File: src/rtl/imem_stream_loader.sv
// imem_stream_loader: byte-stream program loader for the MIPS instruction memory.
// Frame: 16-bit word count N (high byte first), then N big-endian 32-bit words.
// The CPU is held while a load is in progress and released once it completes.
// Optional feature macro IMEM_LOADER_CHECKSUM_EN: a trailing XOR checksum byte
// covers every earlier frame byte, including both length bytes.
module imem_stream_loader #(
  parameter int unsigned ADDR_W = 8
) (
  input  logic              clk,
  input  logic              rst_n,
  input  logic              start,
  input  logic [7:0]        byte_data,
  input  logic              byte_valid,
  output logic              byte_ready,
  output logic              im_we,
  output logic [ADDR_W-1:0] im_addr,
  output logic [31:0]       im_wdata,
  output logic              cpu_hold,
  output logic              done,
  output logic              error
);

  localparam int unsigned CW    = ADDR_W + 1;
  localparam int unsigned DEPTH = 1 << ADDR_W;

  typedef enum logic [2:0] {
    S_IDLE,
    S_LEN_HI,
    S_LEN_LO,
    S_DATA,
    S_WRITE,
    S_DONE,
    S_ERR
`ifdef IMEM_LOADER_CHECKSUM_EN
    , S_CHK
`endif
  } state_t;

  // State entered once the last word (or an empty frame) has been handled.
`ifdef IMEM_LOADER_CHECKSUM_EN
  localparam state_t S_FIN = S_CHK;
`else
  localparam state_t S_FIN = S_DONE;
`endif

  state_t          state, state_nxt;
  logic [7:0]      n_hi;
  logic [CW-1:0]   len;
  logic [CW-1:0]   idx;
  logic [1:0]      bcnt;
  logic [23:0]     word;
  logic [15:0]     n_full;
  logic            hs;
  logic            last;
  logic            start_ok;
  logic            ready_nxt;
`ifdef IMEM_LOADER_CHECKSUM_EN
  logic [7:0]      csum;
`endif

  assign hs       = byte_valid & byte_ready;
  assign n_full   = {n_hi, byte_data};
  assign last     = (idx == len - CW'(1));
  assign start_ok = start & ((state == S_IDLE) | (state == S_DONE) | (state == S_ERR));

  // State register.
  always_ff @(posedge clk or negedge rst_n) begin
    if (!rst_n) state <= S_IDLE;
    else        state <= state_nxt;
  end

  // Next-state logic and the registered-output predicate for byte_ready.
  always_comb begin
    state_nxt = state;
    unique case (state)
      S_IDLE, S_DONE, S_ERR: if (start) state_nxt = S_LEN_HI;
      S_LEN_HI: if (hs) state_nxt = S_LEN_LO;
      S_LEN_LO: begin
        if (hs) begin
          if (32'(n_full) > DEPTH) state_nxt = S_ERR;
          else if (n_full == '0)   state_nxt = S_FIN;
          else                     state_nxt = S_DATA;
        end
      end
      S_DATA: if (hs && bcnt == 2'd3) state_nxt = S_WRITE;
      S_WRITE: state_nxt = last ? S_FIN : S_DATA;
`ifdef IMEM_LOADER_CHECKSUM_EN
      S_CHK: if (hs) state_nxt = (byte_data == csum) ? S_DONE : S_ERR;
`endif
      default: state_nxt = S_IDLE;
    endcase

    ready_nxt = (state_nxt == S_LEN_HI) | (state_nxt == S_LEN_LO) | (state_nxt == S_DATA);
`ifdef IMEM_LOADER_CHECKSUM_EN
    ready_nxt = ready_nxt | (state_nxt == S_CHK);
`endif
  end

  // Status outputs registered from the next state so they line up with it.
  always_ff @(posedge clk or negedge rst_n) begin
    if (!rst_n) begin
      byte_ready <= 1'b0;
      cpu_hold   <= 1'b1;
      done       <= 1'b0;
      error      <= 1'b0;
    end else begin
      byte_ready <= ready_nxt;
      cpu_hold   <= (state_nxt != S_DONE);
      done       <= (state_nxt == S_DONE);
      error      <= (state_nxt == S_ERR);
    end
  end

  // Datapath: length capture, word assembly, write port and word index.
  always_ff @(posedge clk or negedge rst_n) begin
    if (!rst_n) begin
      n_hi     <= '0;
      len      <= '0;
      idx      <= '0;
      bcnt     <= '0;
      word     <= '0;
      im_we    <= 1'b0;
      im_addr  <= '0;
      im_wdata <= '0;
    end else begin
      im_we <= 1'b0;
      if (start_ok) begin
        idx  <= '0;
        bcnt <= '0;
      end
      unique case (state)
        S_LEN_HI: if (hs) n_hi <= byte_data;
        S_LEN_LO: if (hs) begin
          len  <= CW'(n_full);
          idx  <= '0;
          bcnt <= '0;
        end
        S_DATA: if (hs) begin
          word <= {word[15:0], byte_data};
          bcnt <= bcnt + 2'd1;
          // The write port is loaded on the 4th byte so im_we lands in S_WRITE.
          if (bcnt == 2'd3) begin
            im_we    <= 1'b1;
            im_addr  <= idx[ADDR_W-1:0];
            im_wdata <= {word, byte_data};
          end
        end
        S_WRITE: idx <= idx + CW'(1);
        default: ;
      endcase
    end
  end

`ifdef IMEM_LOADER_CHECKSUM_EN
  // Running XOR of every frame byte before the checksum byte.
  always_ff @(posedge clk or negedge rst_n) begin
    if (!rst_n)                                               csum <= '0;
    else if (start_ok)                                        csum <= '0;
    else if (hs && (state == S_LEN_HI || state == S_LEN_LO || state == S_DATA))
                                                              csum <= csum ^ byte_data;
  end
`endif

endmodule

File: config.mk
export PLATFORM = ihp-sg13g2
export DESIGN_NAME = imem_stream_loader
export DESIGN_NICKNAME = d
export VERILOG_FILES = /design/src/rtl/imem_stream_loader.sv
export SDC_FILE = /design/constraint.sdc
export NUM_CORES = 1
export LEC_CHECK = 0
export ABC_CLOCK_PERIOD_IN_PS = 1500
export BUFFER_PORTS_ARGS = -buffer_cell sg13g2_buf_4
export CORE_MARGIN = 20
export CORE_UTILIZATION = 57
export CTS_CLUSTER_SIZE = 6
export DETAILED_ROUTE_END_ITERATION = 7
export HOLD_SLACK_MARGIN = 0.06
export PLACE_DENSITY = 0.81
export SLEW_MARGIN = 10
export SYNTH_ARGS = -nofsm -noshare
export SYNTH_HDL_FRONTEND = slang
export SYNTH_SLANG_ARGS = --single-unit
File: constraint.sdc
create_clock -name clk -period 1.5 [get_ports clk]
set_input_delay 0.3 -clock clk [delete_from_list [all_inputs] [get_ports clk]]
set_output_delay 0.3 -clock clk [all_outputs]
set_load 0.02 [all_outputs]
# [After elaboration in Yosys (flattened, before gate mapping)]
# Cells that the tools add are included.
[op_classes] muxes=18 n_reduce_logical=8 addsub=3 eq_ne=14 order_cmp=1 bitwise_logic=6
[op_table] op="two-way mux 3 bit" count=7
[op_table] op="two-way mux 9 bit" count=2
[op_table] op="case mux 9 bit (2 select lines)" count=1
[op_table] op="greater-than comparator 16 x 9 -> 1 bit, second input constant" count=1
[op_table] op="zero test 16 bit" count=1
[op_table] op="== test 3 bit, second input constant" count=5
[op_table] op="case mux 3 bit (5 select lines)" count=1
[op_table] op="== test 3 x 2 -> 1 bit, second input constant" count=4
[op_table] op="adder 9 x 1 -> 9 bit, second input constant" count=1
[op_table] op="== test 9 bit" count=1
[op_table] op="subtractor 9 x 1 -> 9 bit, second input constant" count=1
[op_table] op="== test 3 x 1 -> 1 bit, second input constant" count=2
[op_table] op="two-way mux 2 bit" count=3
[op_table] op="AND reduction 2 bit" count=3
[op_table] op="bitwise OR 1 bit" count=4
[op_table] op="case mux 2 bit (2 select lines)" count=1
[op_table] op="zero test 3 bit" count=1
[op_table] op="two-way mux 1 bit" count=3
[op_table] op="inequality test 3 bit, second input constant" count=1
[op_table] op="AND reduction 3 bit" count=1
[op_table] op="OR reduction 3 bit" count=1
[op_table] op="adder 2 x 1 -> 2 bit, second input constant" count=1
[op_table] op="bitwise AND 1 bit" count=2
[op_table] op="== test 2 bit, second input constant" count=1
[op_table] op="logical AND 1 bit" count=1
[totals] reg_bits=100 elab_cells=63 input_bits=12 out_inout_bits=45

# [Longest topological paths before layout]
# Gate-level depths: netlist of the first run.
[logic_depth] word_depth=8 ltp_mapped=8 mapped_depth_nobuf=6

# [Least setup slack after synthesis of the first run]
# OpenSTA, ideal clock, no wires.
[synth_timing] kind="input -> register" startpoint="input port byte_valid" endpoint="register im_addr[7]" arrival_ns=1.077 path_stages=7 required_time_ns=1.378 n_path_buf=3 setup_ns=0.122 slack_ns=0.300 path_cell_list="nand2_1 nor3_2 buf_8 nor2b_2 buf_8 buf_8 mux2_1"
[synth_via] elab_chain_len=2
[synth_rtl] element="start: declaration" line="13" text="input logic byte_valid,"
[synth_rtl] element="bitwise AND 1 bit" line="61" text="assign hs = byte_valid & byte_ready;"
[synth_rtl] element="AND reduction 3 bit (no source line)"
[synth_rtl] element="end signal: assignment" line="144" text="im_addr <= idx[ADDR_W-1:0];"
[synth_rtl] element="end: declaration" line="16" text="output logic [ADDR_W-1:0] im_addr,"
# No other way between the ends.
# A chain may end at the register's enable or synchronous reset.

# [Final worst setup path of the first run]
[layout_timing] startpoint="register len[0]" endpoint="register done"
[layout_via] elab_chain_len=5
[layout_rtl] element="start: declaration" line="48" text="logic [CW-1:0] len;"
[layout_rtl] element="start signal: assignment" line="134" text="len <= CW'(n_full);"
[layout_rtl] element="subtractor 9 x 1 -> 9 bit" line="63" text="assign last = (idx == len - CW'(1));"
[layout_rtl] element="== test 9 bit" line="63"
[layout_rtl] element="two-way mux 3 bit" line="86" text="S_WRITE: state_nxt = last ? S_FIN : S_DATA;"
[layout_rtl] element="case mux 3 bit (5 select lines)" line="75" text="unique case (state)"
[layout_rtl] element="== test 3 bit" line="109" text="done <= (state_nxt == S_DONE);"
[layout_rtl] element="end signal: assignment" line="109"
[layout_rtl] element="end: declaration" line="19" text="output logic done,"
# No other way between the ends.

==> impl_metrics.py, run 1 <==
metrics = {
    "placed_design": {
        "place_congestion": 0.5087,
        "dpl.hpwl_mm": 9.896,
        "place_inst": 435,
        "port_buffers": 56,
    },
    "power": {
        "switching_share_pct": 21.97,
        "power.density_nw_per_um2": 832.1,
        "ir_worst_vdd_v": 0.008672,
        "p_int_mw": 6.208,
        "p_clk_share_pct": 18.5,
        "seq_power_share_pct": 62.2,
        "p_switching_mw": 1.748,
        "p_leak_nw": 322.8,
        "p_total_mw": 7.956,
        "p_comb_share_pct": 19.4,
    },
    "cts": {
        "cts-htree-levels": 4,
        "clk_latency_ns": 0.34,
        "clockBufferDepth": 2,
        "cts.sinks": 100,
        "cts_buffers": 17,
        "root_buffer": "buf_4",
        "cts_hold_buf": 0,
        "cts_tree": "built",
        "clk_pin_slew_ns": 0.04,
    },
    "worst_setup_path": {
        "critical_path.max_stage_delay_ns": 0.23,
        "required_ns": 1.68,
        "startpoint_type": "flop",
        "cp_max_fo": 8,
        "critPathKind": "flop to flop",
        "critPathBufInv": 0,
        "cpLargestDelayFamily": "simple AND/OR/NAND/NOR gates",
        "worst_setup_path_end_kind": "flop",
        "critPathMostFrequentCell": "nor4_1",
        "path_cells": "or3_2 -> nor4_1 -> xnor2_1 -> nor3_2 -> a21oi_2 -> nor4_1",
        "critPathArrivalTime_ns": 1.57,
        "cp_slowest_cell": "dfrbpq_1",
    },
    "global_routing": {
        "use_metal4_pct": 0.05290,
        "grt_max_degree": 17,
        "grt_pass1_vias": 3071,
        "grt_first_pass_wirelength_mm": 20.60,
        "metal2_usage_pct": 17.72,
        "gr-total-overflow": 0,
        "grt_util_metal3_pct": 11.14,
        "grt.busiest_layer": "Metal2",
        "antenna_found_initial": 0,
        "grt_usage_pct": 7.036,
    },
    "timing": {
        "skew_ns": 0.003247,
        "fin_crit_sh_pct": 92.44,
        "hold_violations": 0,
        "worstMarginPinSlew_ns": 0.2899,
        "fin_crit_ns": 1.387,
        "fanout_violations": 1,
        "finalMaxSlewViolations": 0,
        "max_freq_mhz": 721.2,
        "setup_viol": 0,
        "setup_tns_ns": 0,
        "slew_headroom_pct": 88.44,
        "rsz0062_at_grt": "no",
    },
    "route": {
        "drt_wl_total_mm": 12.89,
        "wl_per_cell_um": 27.72,
        "viasPerCell": 6.226,
        "drt_iter0_drc": 143,
        "vias": 2895,
        "drc_errors": 0,
        "dr.pass1.iters": 5,
        "postRouteAntennaNets": 0,
    },
    "die": {
        "core_region_area_sq_um": 13550,
        "num_tap_cells": 0,
        "rows": 30,
        "dieHeight_um": 159.8,
        "start_util_pct": 60.32,
        "pin_count": 57,
        "dieArea_sq_um": 25520,
        "die_w_um": 159.8,
    },
    "synthesis": {
        "synth_area_per_cell_sq_um": 23.43,
        "syn_nets": 361,
        "yosysWarnings": 1,
        "yosys-top-cells-area": "dfrbpq_1 60%, mux2_1 18%, buf_8 2.3%, nor2_1 1.9%, nand2_1 1.5%",
        "synth-seq-area-share_pct": 59.92,
        "yosys.area_share.simple_pct": 12.36,
        "synth.distinct_cells": 40,
        "synth_comb_area_leader": "multiplexers",
        "synth_top_area_cell": "dfrbpq_1",
        "synthCells": 349,
        "synthXorXnorAreaFrac_pct": 1.775,
        "synth_mux_area_share_pct": 18.66,
        "synth_compound_area_share_pct": 3.839,
        "ys_ff_latch": 100,
        "synth_area_sq_um": 8176,
        "synth_top_area_share_pct": 59.92,
    },
    "cells_and_area": {
        "diodes": 0,
        "final_cell_mix": "100 x dfrbpq_1, 83 x mux2_1, 57 x buf_4, 37 x buf_1, 21 x nor2_1",
        "nNetsFinal": 467,
        "area_growth_pct": 16.96,
        "drive_above_1_share_pct": 20.22,
        "layout.cells.non_filler": 465,
        "final_common_cell": "dfrbpq_1",
    },
    "worst_hold_path": {
        "hold_path_class": "primary input to flop",
    },
    "outcome": {
        "violations": "max-fanout violations",
        "status": "complete, but fails checks",
    },
    "flow_run": {
        "cap_violations": 0,
    },
}
synth_stat cells (all sizes together):
cell,number
nand2b,9
nand4,4
or2,3
nand2,18
xnor2,5
a21oi,9
nor2,22
inv,8
nand3b,4
o21ai,12
nor2b,6
a22oi,1
nor4,9
dfrbpq,100
or3,3
or4,4
and2,3
a21o,5
xor2,5
nand3,5
and3,1
buf,13
nor3,10
a221oi,3
and4,3
mux2,84
final timing paths:
path	slack, ns	start	cells after the start	to
setup / recovery	0.11	len[0]	6	done
hold / removal	0.16	byte_data[0]	3	n_hi[0]
hold reg to reg	0.32	word[20]	1	word[20]
setup reg to reg	0.11	len[0]	6	done
max in group asynchronous	0.84	rst_n	3	im_wdata[31]
min in group asynchronous	0.17	rst_n	1	n_hi[3]
timing repair:
item,4_1_cts,5_1_grt
setup endpoints to repair,0,1
hold endpoints to repair,0,0
gates resized for setup,0,1
setup buffers,0,1
tightest hold or removal path, delay by kind of cell:
kind / cells / cell delay (ns)
AO/OA/AOI/OAI: 1 / 0.04
buffers and inverters: 1 / 0.07
AND/OR/NAND/NOR: 1 / 0.04
per-stage QoR:
step	util, %	hold slack (ns)	setup WS (ns)	instance area, sq um
after global routing	70.55	0.1330	0.004849	9562
final	70.55	0.1564	0.1135	9562
after floorplan	-	0.2849	0.3004	8176
after CTS	70.44	0.1392	0.1338	9547
after global placement	67.07	0.3083	0.1671	9090
after detailed placement	67.07	0.3105	0.1386	9090
final cells by class:
type                    instances  area, sq um
flip-flops and latches        100         4899
fillers                       563         3992
multi-input cells             228         3003
repair buffers                100         1159
clock buffers                  17        391.9
clock inverters                12        65.32
inverters                       8        43.55
flip-flops by register name, indices dropped and copies added (netlist names):
register and cells:
bcnt 2, byte_ready 1, cpu_hold 1, done 1, error 1, idx 9
im_addr 8, im_wdata 32, im_we 1, len 9, n_hi 8, state 3
word 24
layer usage:
metal	part of all wire, %	routed length (um)
Metal5	0	0
Metal2	53	6888
Metal4	2.1	265
Metal3	44	5734
logic make-up after synthesis:
logic type	Yosys count
buffers and inverters	21
AND/OR/NAND/NOR	104
XOR/XNOR	10
multiplexers	84
flip-flops	100
AO/OA/AOI/OAI	30
power groups by stage:
stage,clock network (mW),logic (mW),registers [mW]
after global placement,0,1.47,4.96
after floorplan,0,1.17,4.88
after CTS,1.50,1.52,4.95
after detailed placement,0,1.51,4.99
final,1.47,1.54,4.95
after global routing,1.60,1.70,5.01
Note: power is estimated with default switching activity, not from simulation.
==> run 2: changes to the inputs <==
==> constraint.sdc (replaced) <==
create_clock -name clk -period 1.5 [get_ports clk]
set_input_delay 0.15 -clock clk [delete_from_list [all_inputs] [get_ports clk]]
set_output_delay 0.15 -clock clk [all_outputs]
set_load 0.02 [all_outputs]
==> impl_metrics.py, run 2 (same netlist as run 1, synthesis figures left out) <==
metrics = {
    "outcome": {
        "status": "complete, but fails checks",
        "violations": "max-fanout violations",
    },
    "route": {
        "drt_wl_total_mm": 13.06,
        "dr.pass1.iters": 4,
        "postRouteAntennaNets": 0,
        "vias": 2961,
        "wl_per_cell_um": 27.85,
        "viasPerCell": 6.313,
        "drc_errors": 0,
        "drt_iter0_drc": 178,
    },
    "timing": {
        "finalMaxSlewViolations": 0,
        "max_freq_mhz": 736.7,
        "setup_ws_ns": 0.1426,
        "setup_tns_ns": 0,
        "fin_crit_sh_pct": 90.49,
        "setup_viol": 0,
        "worstMarginPinSlew_ns": 0.3107,
        "slew_headroom_pct": 87.61,
        "hold_violations": 0,
        "fin_crit_ns": 1.357,
        "fanout_violations": 1,
        "rsz0062_at_grt": "no",
        "skew_ns": 0.006898,
    },
    "cts": {
        "clk_pin_slew_ns": 0.04,
        "cts_tree": "built",
        "clockBufferDepth": 2,
        "cts_buffers": 17,
        "cts.repair.resized": 0,
        "cts-htree-levels": 4,
        "root_buffer": "buf_4",
        "clk_latency_ns": 0.34,
        "cts.sinks": 100,
        "cts_setup_buffers": 0,
    },
    "global_routing": {
        "gr-total-overflow": 0,
        "grt_max_degree": 17,
        "grt.busiest_layer": "Metal2",
        "grt_util_metal3_pct": 11.17,
        "grt_usage_pct": 7.132,
        "antenna_found_initial": 0,
        "metal2_usage_pct": 18.06,
        "grt_first_pass_wirelength_mm": 21.18,
        "use_metal4_pct": 0.1234,
        "grt_pass1_vias": 3210,
    },
    "placed_design": {
        "pre_cts_ws_ns": 0.1415,
        "place_congestion": 0.5118,
        "port_buffers": 56,
        "dpl.hpwl_mm": 9.845,
    },
    "worst_setup_path": {
        "crit_cells": 5,
        "critPathKind": "flop to flop",
        "cpLargestDelayFamily": "buffers and inverters",
        "critPathMostFrequentCell": "buf_1",
        "worst_setup_path_end_kind": "flop",
        "path_cells": "inv_1 -> nor3_2 -> buf_1 -> buf_1 -> mux2_1",
        "cp_max_fo": 8,
        "r2r_cells": 5,
        "startpoint_type": "flop",
        "critPathArrivalTime_ns": 1.58,
        "critPathBufInv": 3,
        "critical_path.max_stage_delay_ns": 0.25,
        "r2r_setup_slack_ns": 0.14,
        "required_ns": 1.72,
        "cp_slowest_cell": "dfrbpq_1",
    },
    "die": {
        "dieHeight_um": 159.8,
        "core_region_area_sq_um": 13550,
        "pin_count": 57,
        "start_util_pct": 60.32,
        "rows": 30,
        "dieArea_sq_um": 25520,
        "die_w_um": 159.8,
        "num_tap_cells": 0,
    },
    "cells_and_area": {
        "top_register": "im_wdata",
        "final_cell_mix": "100 x dfrbpq_1, 83 x mux2_1, 58 x buf_4, 37 x buf_1, 21 x nor2_1",
        "largest_register_ffs": 32,
        "final_common_cell": "dfrbpq_1",
        "nFillCells": 535,
        "nNetsFinal": 471,
        "diodes": 0,
        "reg_top3": "im_wdata: 32 flops, word: 24 flops",
        "area_growth_pct": 18.09,
        "drive_above_1_share_pct": 18.98,
    },
    "worst_hold_path": {
        "holdPathStages": 3,
        "hold_path_class": "primary input to flop",
    },
    "power": {
        "ir_worst_vdd_v": 0.007317,
        "p_leak_nw": 323.8,
        "power.density_nw_per_um2": 824.4,
    },
    "flow_run": {
        "cap_violations": 0,
    },
}
## run 2: cell count changes in the layout (fill, tap and decap cells not counted), sizes merged
cell and change:
buf -4, dlygate4sd3 +8
## run 2: layout make-up
type	instances	area, sq um	area share [%]
Inverter	8	43.55	0.4510
Clock inverter	12	65.32	0.6766
Clock buffer	17	391.9	4.059
Timing Repair Buffer	104	1259	13.04
Sequential cell	100	4899	50.74
Multi-Input combinational cell	228	2996	31.03
## run 2: worst reg2reg max path, stage by stage, from the launching register on
cell,delay [ns]
dfrbpq_1,0.25
inv_1,0.17
nor3_2,0.13
buf_1,0.21
buf_1,0.26
mux2_1,0.22
## run 2: metrics by stage
step | std cells | cell area, sq um | power (mW) | util, % | hold WS, ns
floorplan | 349 | 8176 | 6.049 | - | 0.2456
global route | 469 | 9654 | 8.291 | 71.23 | 0.1273
detailed placement | 432 | 9067 | 6.484 | 66.89 | 0.3107
global placement | 432 | 9067 | 6.415 | 66.89 | 0.3082
CTS | 469 | 9654 | 7.992 | 71.23 | 0.1159
finish | 469 | 9654 | 7.959 | 71.23 | 0.1353
## run 2: repair_timing
action,4_1_cts,5_1_grt
hold buffers,8,0
setup endpoints to repair,0,0
hold endpoints to repair,32,0
## run 2: final timing paths
kind / start / end
worst max-delay path: state[0] / word[2]
worst min-delay path: start / state[0]
worst max register to register: state[0] / word[2]
worst min register to register: word[16] / im_wdata[24]
max in group asynchronous: rst_n / im_wdata[4]
min in group asynchronous: rst_n / n_hi[0]
## run 2: layer usage
metal / up-vias / wire [um]
Metal1: 1558 / -
Metal2: 1350 / 7001
Metal3: 53 / 5795
Metal4: 0 / 263
Metal5: - / 0
## run 2: power by group
group | total, mW | switching [mW] | internal, mW
clock | 1.47 | 0.646 | 0.829
sequential | 4.95 | 0.382 | 4.56
combinational | 1.54 | 0.723 | 0.816
==> run 3: changes to the inputs <==
--- a/config.mk
+++ b/config.mk
@@ -5,7 +5,7 @@
 export SDC_FILE = /design/constraint.sdc
 export NUM_CORES = 1
 export LEC_CHECK = 0
-export ABC_CLOCK_PERIOD_IN_PS = 1500
+export ABC_CLOCK_PERIOD_IN_PS = 1360
 export BUFFER_PORTS_ARGS = -buffer_cell sg13g2_buf_4
 export CORE_MARGIN = 20
 export CORE_UTILIZATION = 57
==> constraint.sdc (replaced) <==
create_clock -name clk -period 1.36 [get_ports clk]
set_input_delay 0.136 -clock clk [delete_from_list [all_inputs] [get_ports clk]]
set_output_delay 0.136 -clock clk [all_outputs]
set_load 0.02 [all_outputs]
==> impl_metrics.py, run 3 (same netlist as run 1, synthesis figures left out) <==
metrics = {
    "power": {
        "p_leak_nw": 314.4,
        "p_total_mw": 8.818,
        "ir_worst_vdd_v": 0.01285,
        "power.density_nw_per_um2": 904.4,
    },
    "timing": {
        "worstMarginPinSlew_ns": 0.2771,
        "setup_ws_ns": 0.03073,
        "slew_headroom_pct": 88.95,
        "fanout_violations": 1,
        "setup_tns_ns": 0,
        "fin_crit_sh_pct": 97.74,
        "max_freq_mhz": 752.3,
        "fin_crit_ns": 1.329,
        "hold_slack_ns": 0.1214,
        "rsz0062_at_grt": "yes",
        "setup_viol": 0,
        "skew_ns": 0.004035,
        "finalMaxSlewViolations": 0,
        "hold_violations": 0,
    },
    "cells_and_area": {
        "area_growth_pct": 19.26,
        "largest_register_ffs": 32,
        "drive_above_1_share_pct": 21.13,
        "final_cell_mix": "98 x dfrbpq_1, 83 x mux2_1, 57 x buf_4, 36 x buf_1, 21 x nor2_1",
        "utilization_pct": 71.94,
        "layout.cells.non_filler": 478,
        "reg_top3": "im_wdata: 32 flops, word: 24 flops",
        "diodes": 0,
        "nNetsFinal": 480,
        "final_common_cell": "dfrbpq_1",
        "top_register": "im_wdata",
        "nFillCells": 561,
        "design_area_sq_um": 9751,
    },
    "outcome": {
        "status": "complete, but fails checks",
        "violations": "max-fanout violations",
    },
    "route": {
        "drt_wl_total_mm": 13.34,
        "wl_per_cell_um": 27.91,
        "drt_iter0_drc": 163,
        "postRouteAntennaNets": 0,
        "vias": 2999,
        "dr.pass1.iters": 4,
        "drc_errors": 0,
        "viasPerCell": 6.274,
    },
    "worst_hold_path": {
        "holdPathStages": 3,
        "hold_path_class": "primary input to flop",
        "hp-start": "start",
        "worstHoldEndpoint": "state[0]",
    },
    "worst_setup_path": {
        "critPathKind": "flop to flop",
        "required_ns": 1.56,
        "cp_slowest_cell": "a221oi_1",
        "r2r_cells": 6,
        "cp_max_fo": 7,
        "critPathArrivalTime_ns": 1.52,
        "critical_path.max_stage_delay_ns": 0.28,
        "r2r_setup_slack_ns": 0.03,
        "worst_setup_path_end_kind": "flop",
        "startpoint_type": "flop",
        "cpLargestDelayFamily": "compound AO/OA/AOI/OAI gates",
        "worstReg2RegStart": "len[2]",
        "path_cells": "or4_1 -> xor2_1 -> a221oi_1 -> or2_2 -> o21ai_1 -> a21oi_1",
        "r2r_end": "byte_ready",
        "critPathBufInv": 0,
    },
    "cts": {
        "cts_buffers": 17,
        "clockBufferDepth": 2,
        "cts.sinks": 100,
        "cts_tree": "built",
        "clk_pin_slew_ns": 0.04,
        "root_buffer": "buf_4",
        "clk_latency_ns": 0.33,
        "cts-htree-levels": 4,
    },
    "die": {
        "num_tap_cells": 0,
        "die_w_um": 159.8,
        "rows": 30,
        "start_util_pct": 60.32,
        "core_region_area_sq_um": 13550,
        "dieHeight_um": 159.8,
        "dieArea_sq_um": 25520,
        "pin_count": 57,
    },
    "flow_run": {
        "cap_violations": 0,
    },
    "global_routing": {
        "grt_first_pass_wirelength_mm": 21.35,
        "gr-total-overflow": 0,
        "grt_max_degree": 17,
        "antenna_found_initial": 0,
        "grt_usage_pct": 7.197,
        "grt_pass1_vias": 3171,
    },
    "placed_design": {
        "place_inst": 438,
        "dpl.hpwl_mm": 10.09,
        "place_congestion": 0.5084,
        "port_buffers": 56,
        "pre_cts_ws_ns": 0.03710,
        "dpl-instance-area_sq_um": 9119,
    },
}
-- run 3: cell count changes in the layout (fill, tap and decap cells not counted), sizes merged --
cell and delta:
buf +8, dlygate4sd3 +1
-- run 3: worst max-delay path by stage --
stage,start,to,slack [ns],cells past startpoint
floorplan,len[1],cpu_hold,0.17,7
global placement,len[0],done,0.12,6
detailed placement,len[0],done,0.04,6
CTS,len[0],done,-0.004,6
global route,len[1],cpu_hold,-0.01,7
finish,len[2],byte_ready,0.03,6
-- run 3: tightest hold or removal path, delay by kind of cell --
kind / cells / cell delay [ns]
buffers and inverters: 1 / 0.08
AND/OR/NAND/NOR: 2 / 0.17
-- run 3: timing repair --
item	CTS	global route
hold buffers	9	0
setup buffers	0	2
gates cloned	0	0
pin swaps	0	3
resized for setup	0	4
endpoints found under the setup margin	1	7
hold endpoints to repair	36	0
-- run 3: per-layer routing --
| metal | vias to the layer above | wire length (um) | global-route usage [%] |
|---|---|---|---|
| Metal5 | - | 0 | 0 |
| Metal4 | 0 | 229 | 0 |
| Metal3 | 46 | 5757 | 10.82 |
| Metal2 | 1378 | 7354 | 18.94 |
| Metal1 | 1575 | - | - |
-- run 3: power by group --
| group | total (mW) | internal [mW] | switching (mW) |
|---|---|---|---|
| combinational | 1.73 | 0.923 | 0.809 |
| sequential | 5.47 | 5.04 | 0.431 |
| clock | 1.62 | 0.913 | 0.702 |
-- run 3: final cells by class --
cell class	count	area, sq um	share of cell area [%]
multi-input combinational	228	3003	30.80
clock buffer	17	391.9	4.019
inverter	8	43.55	0.4466
sequential	100	4903	50.28
clock inverter	12	65.32	0.6699
timing repair buffer	113	1344	13.79
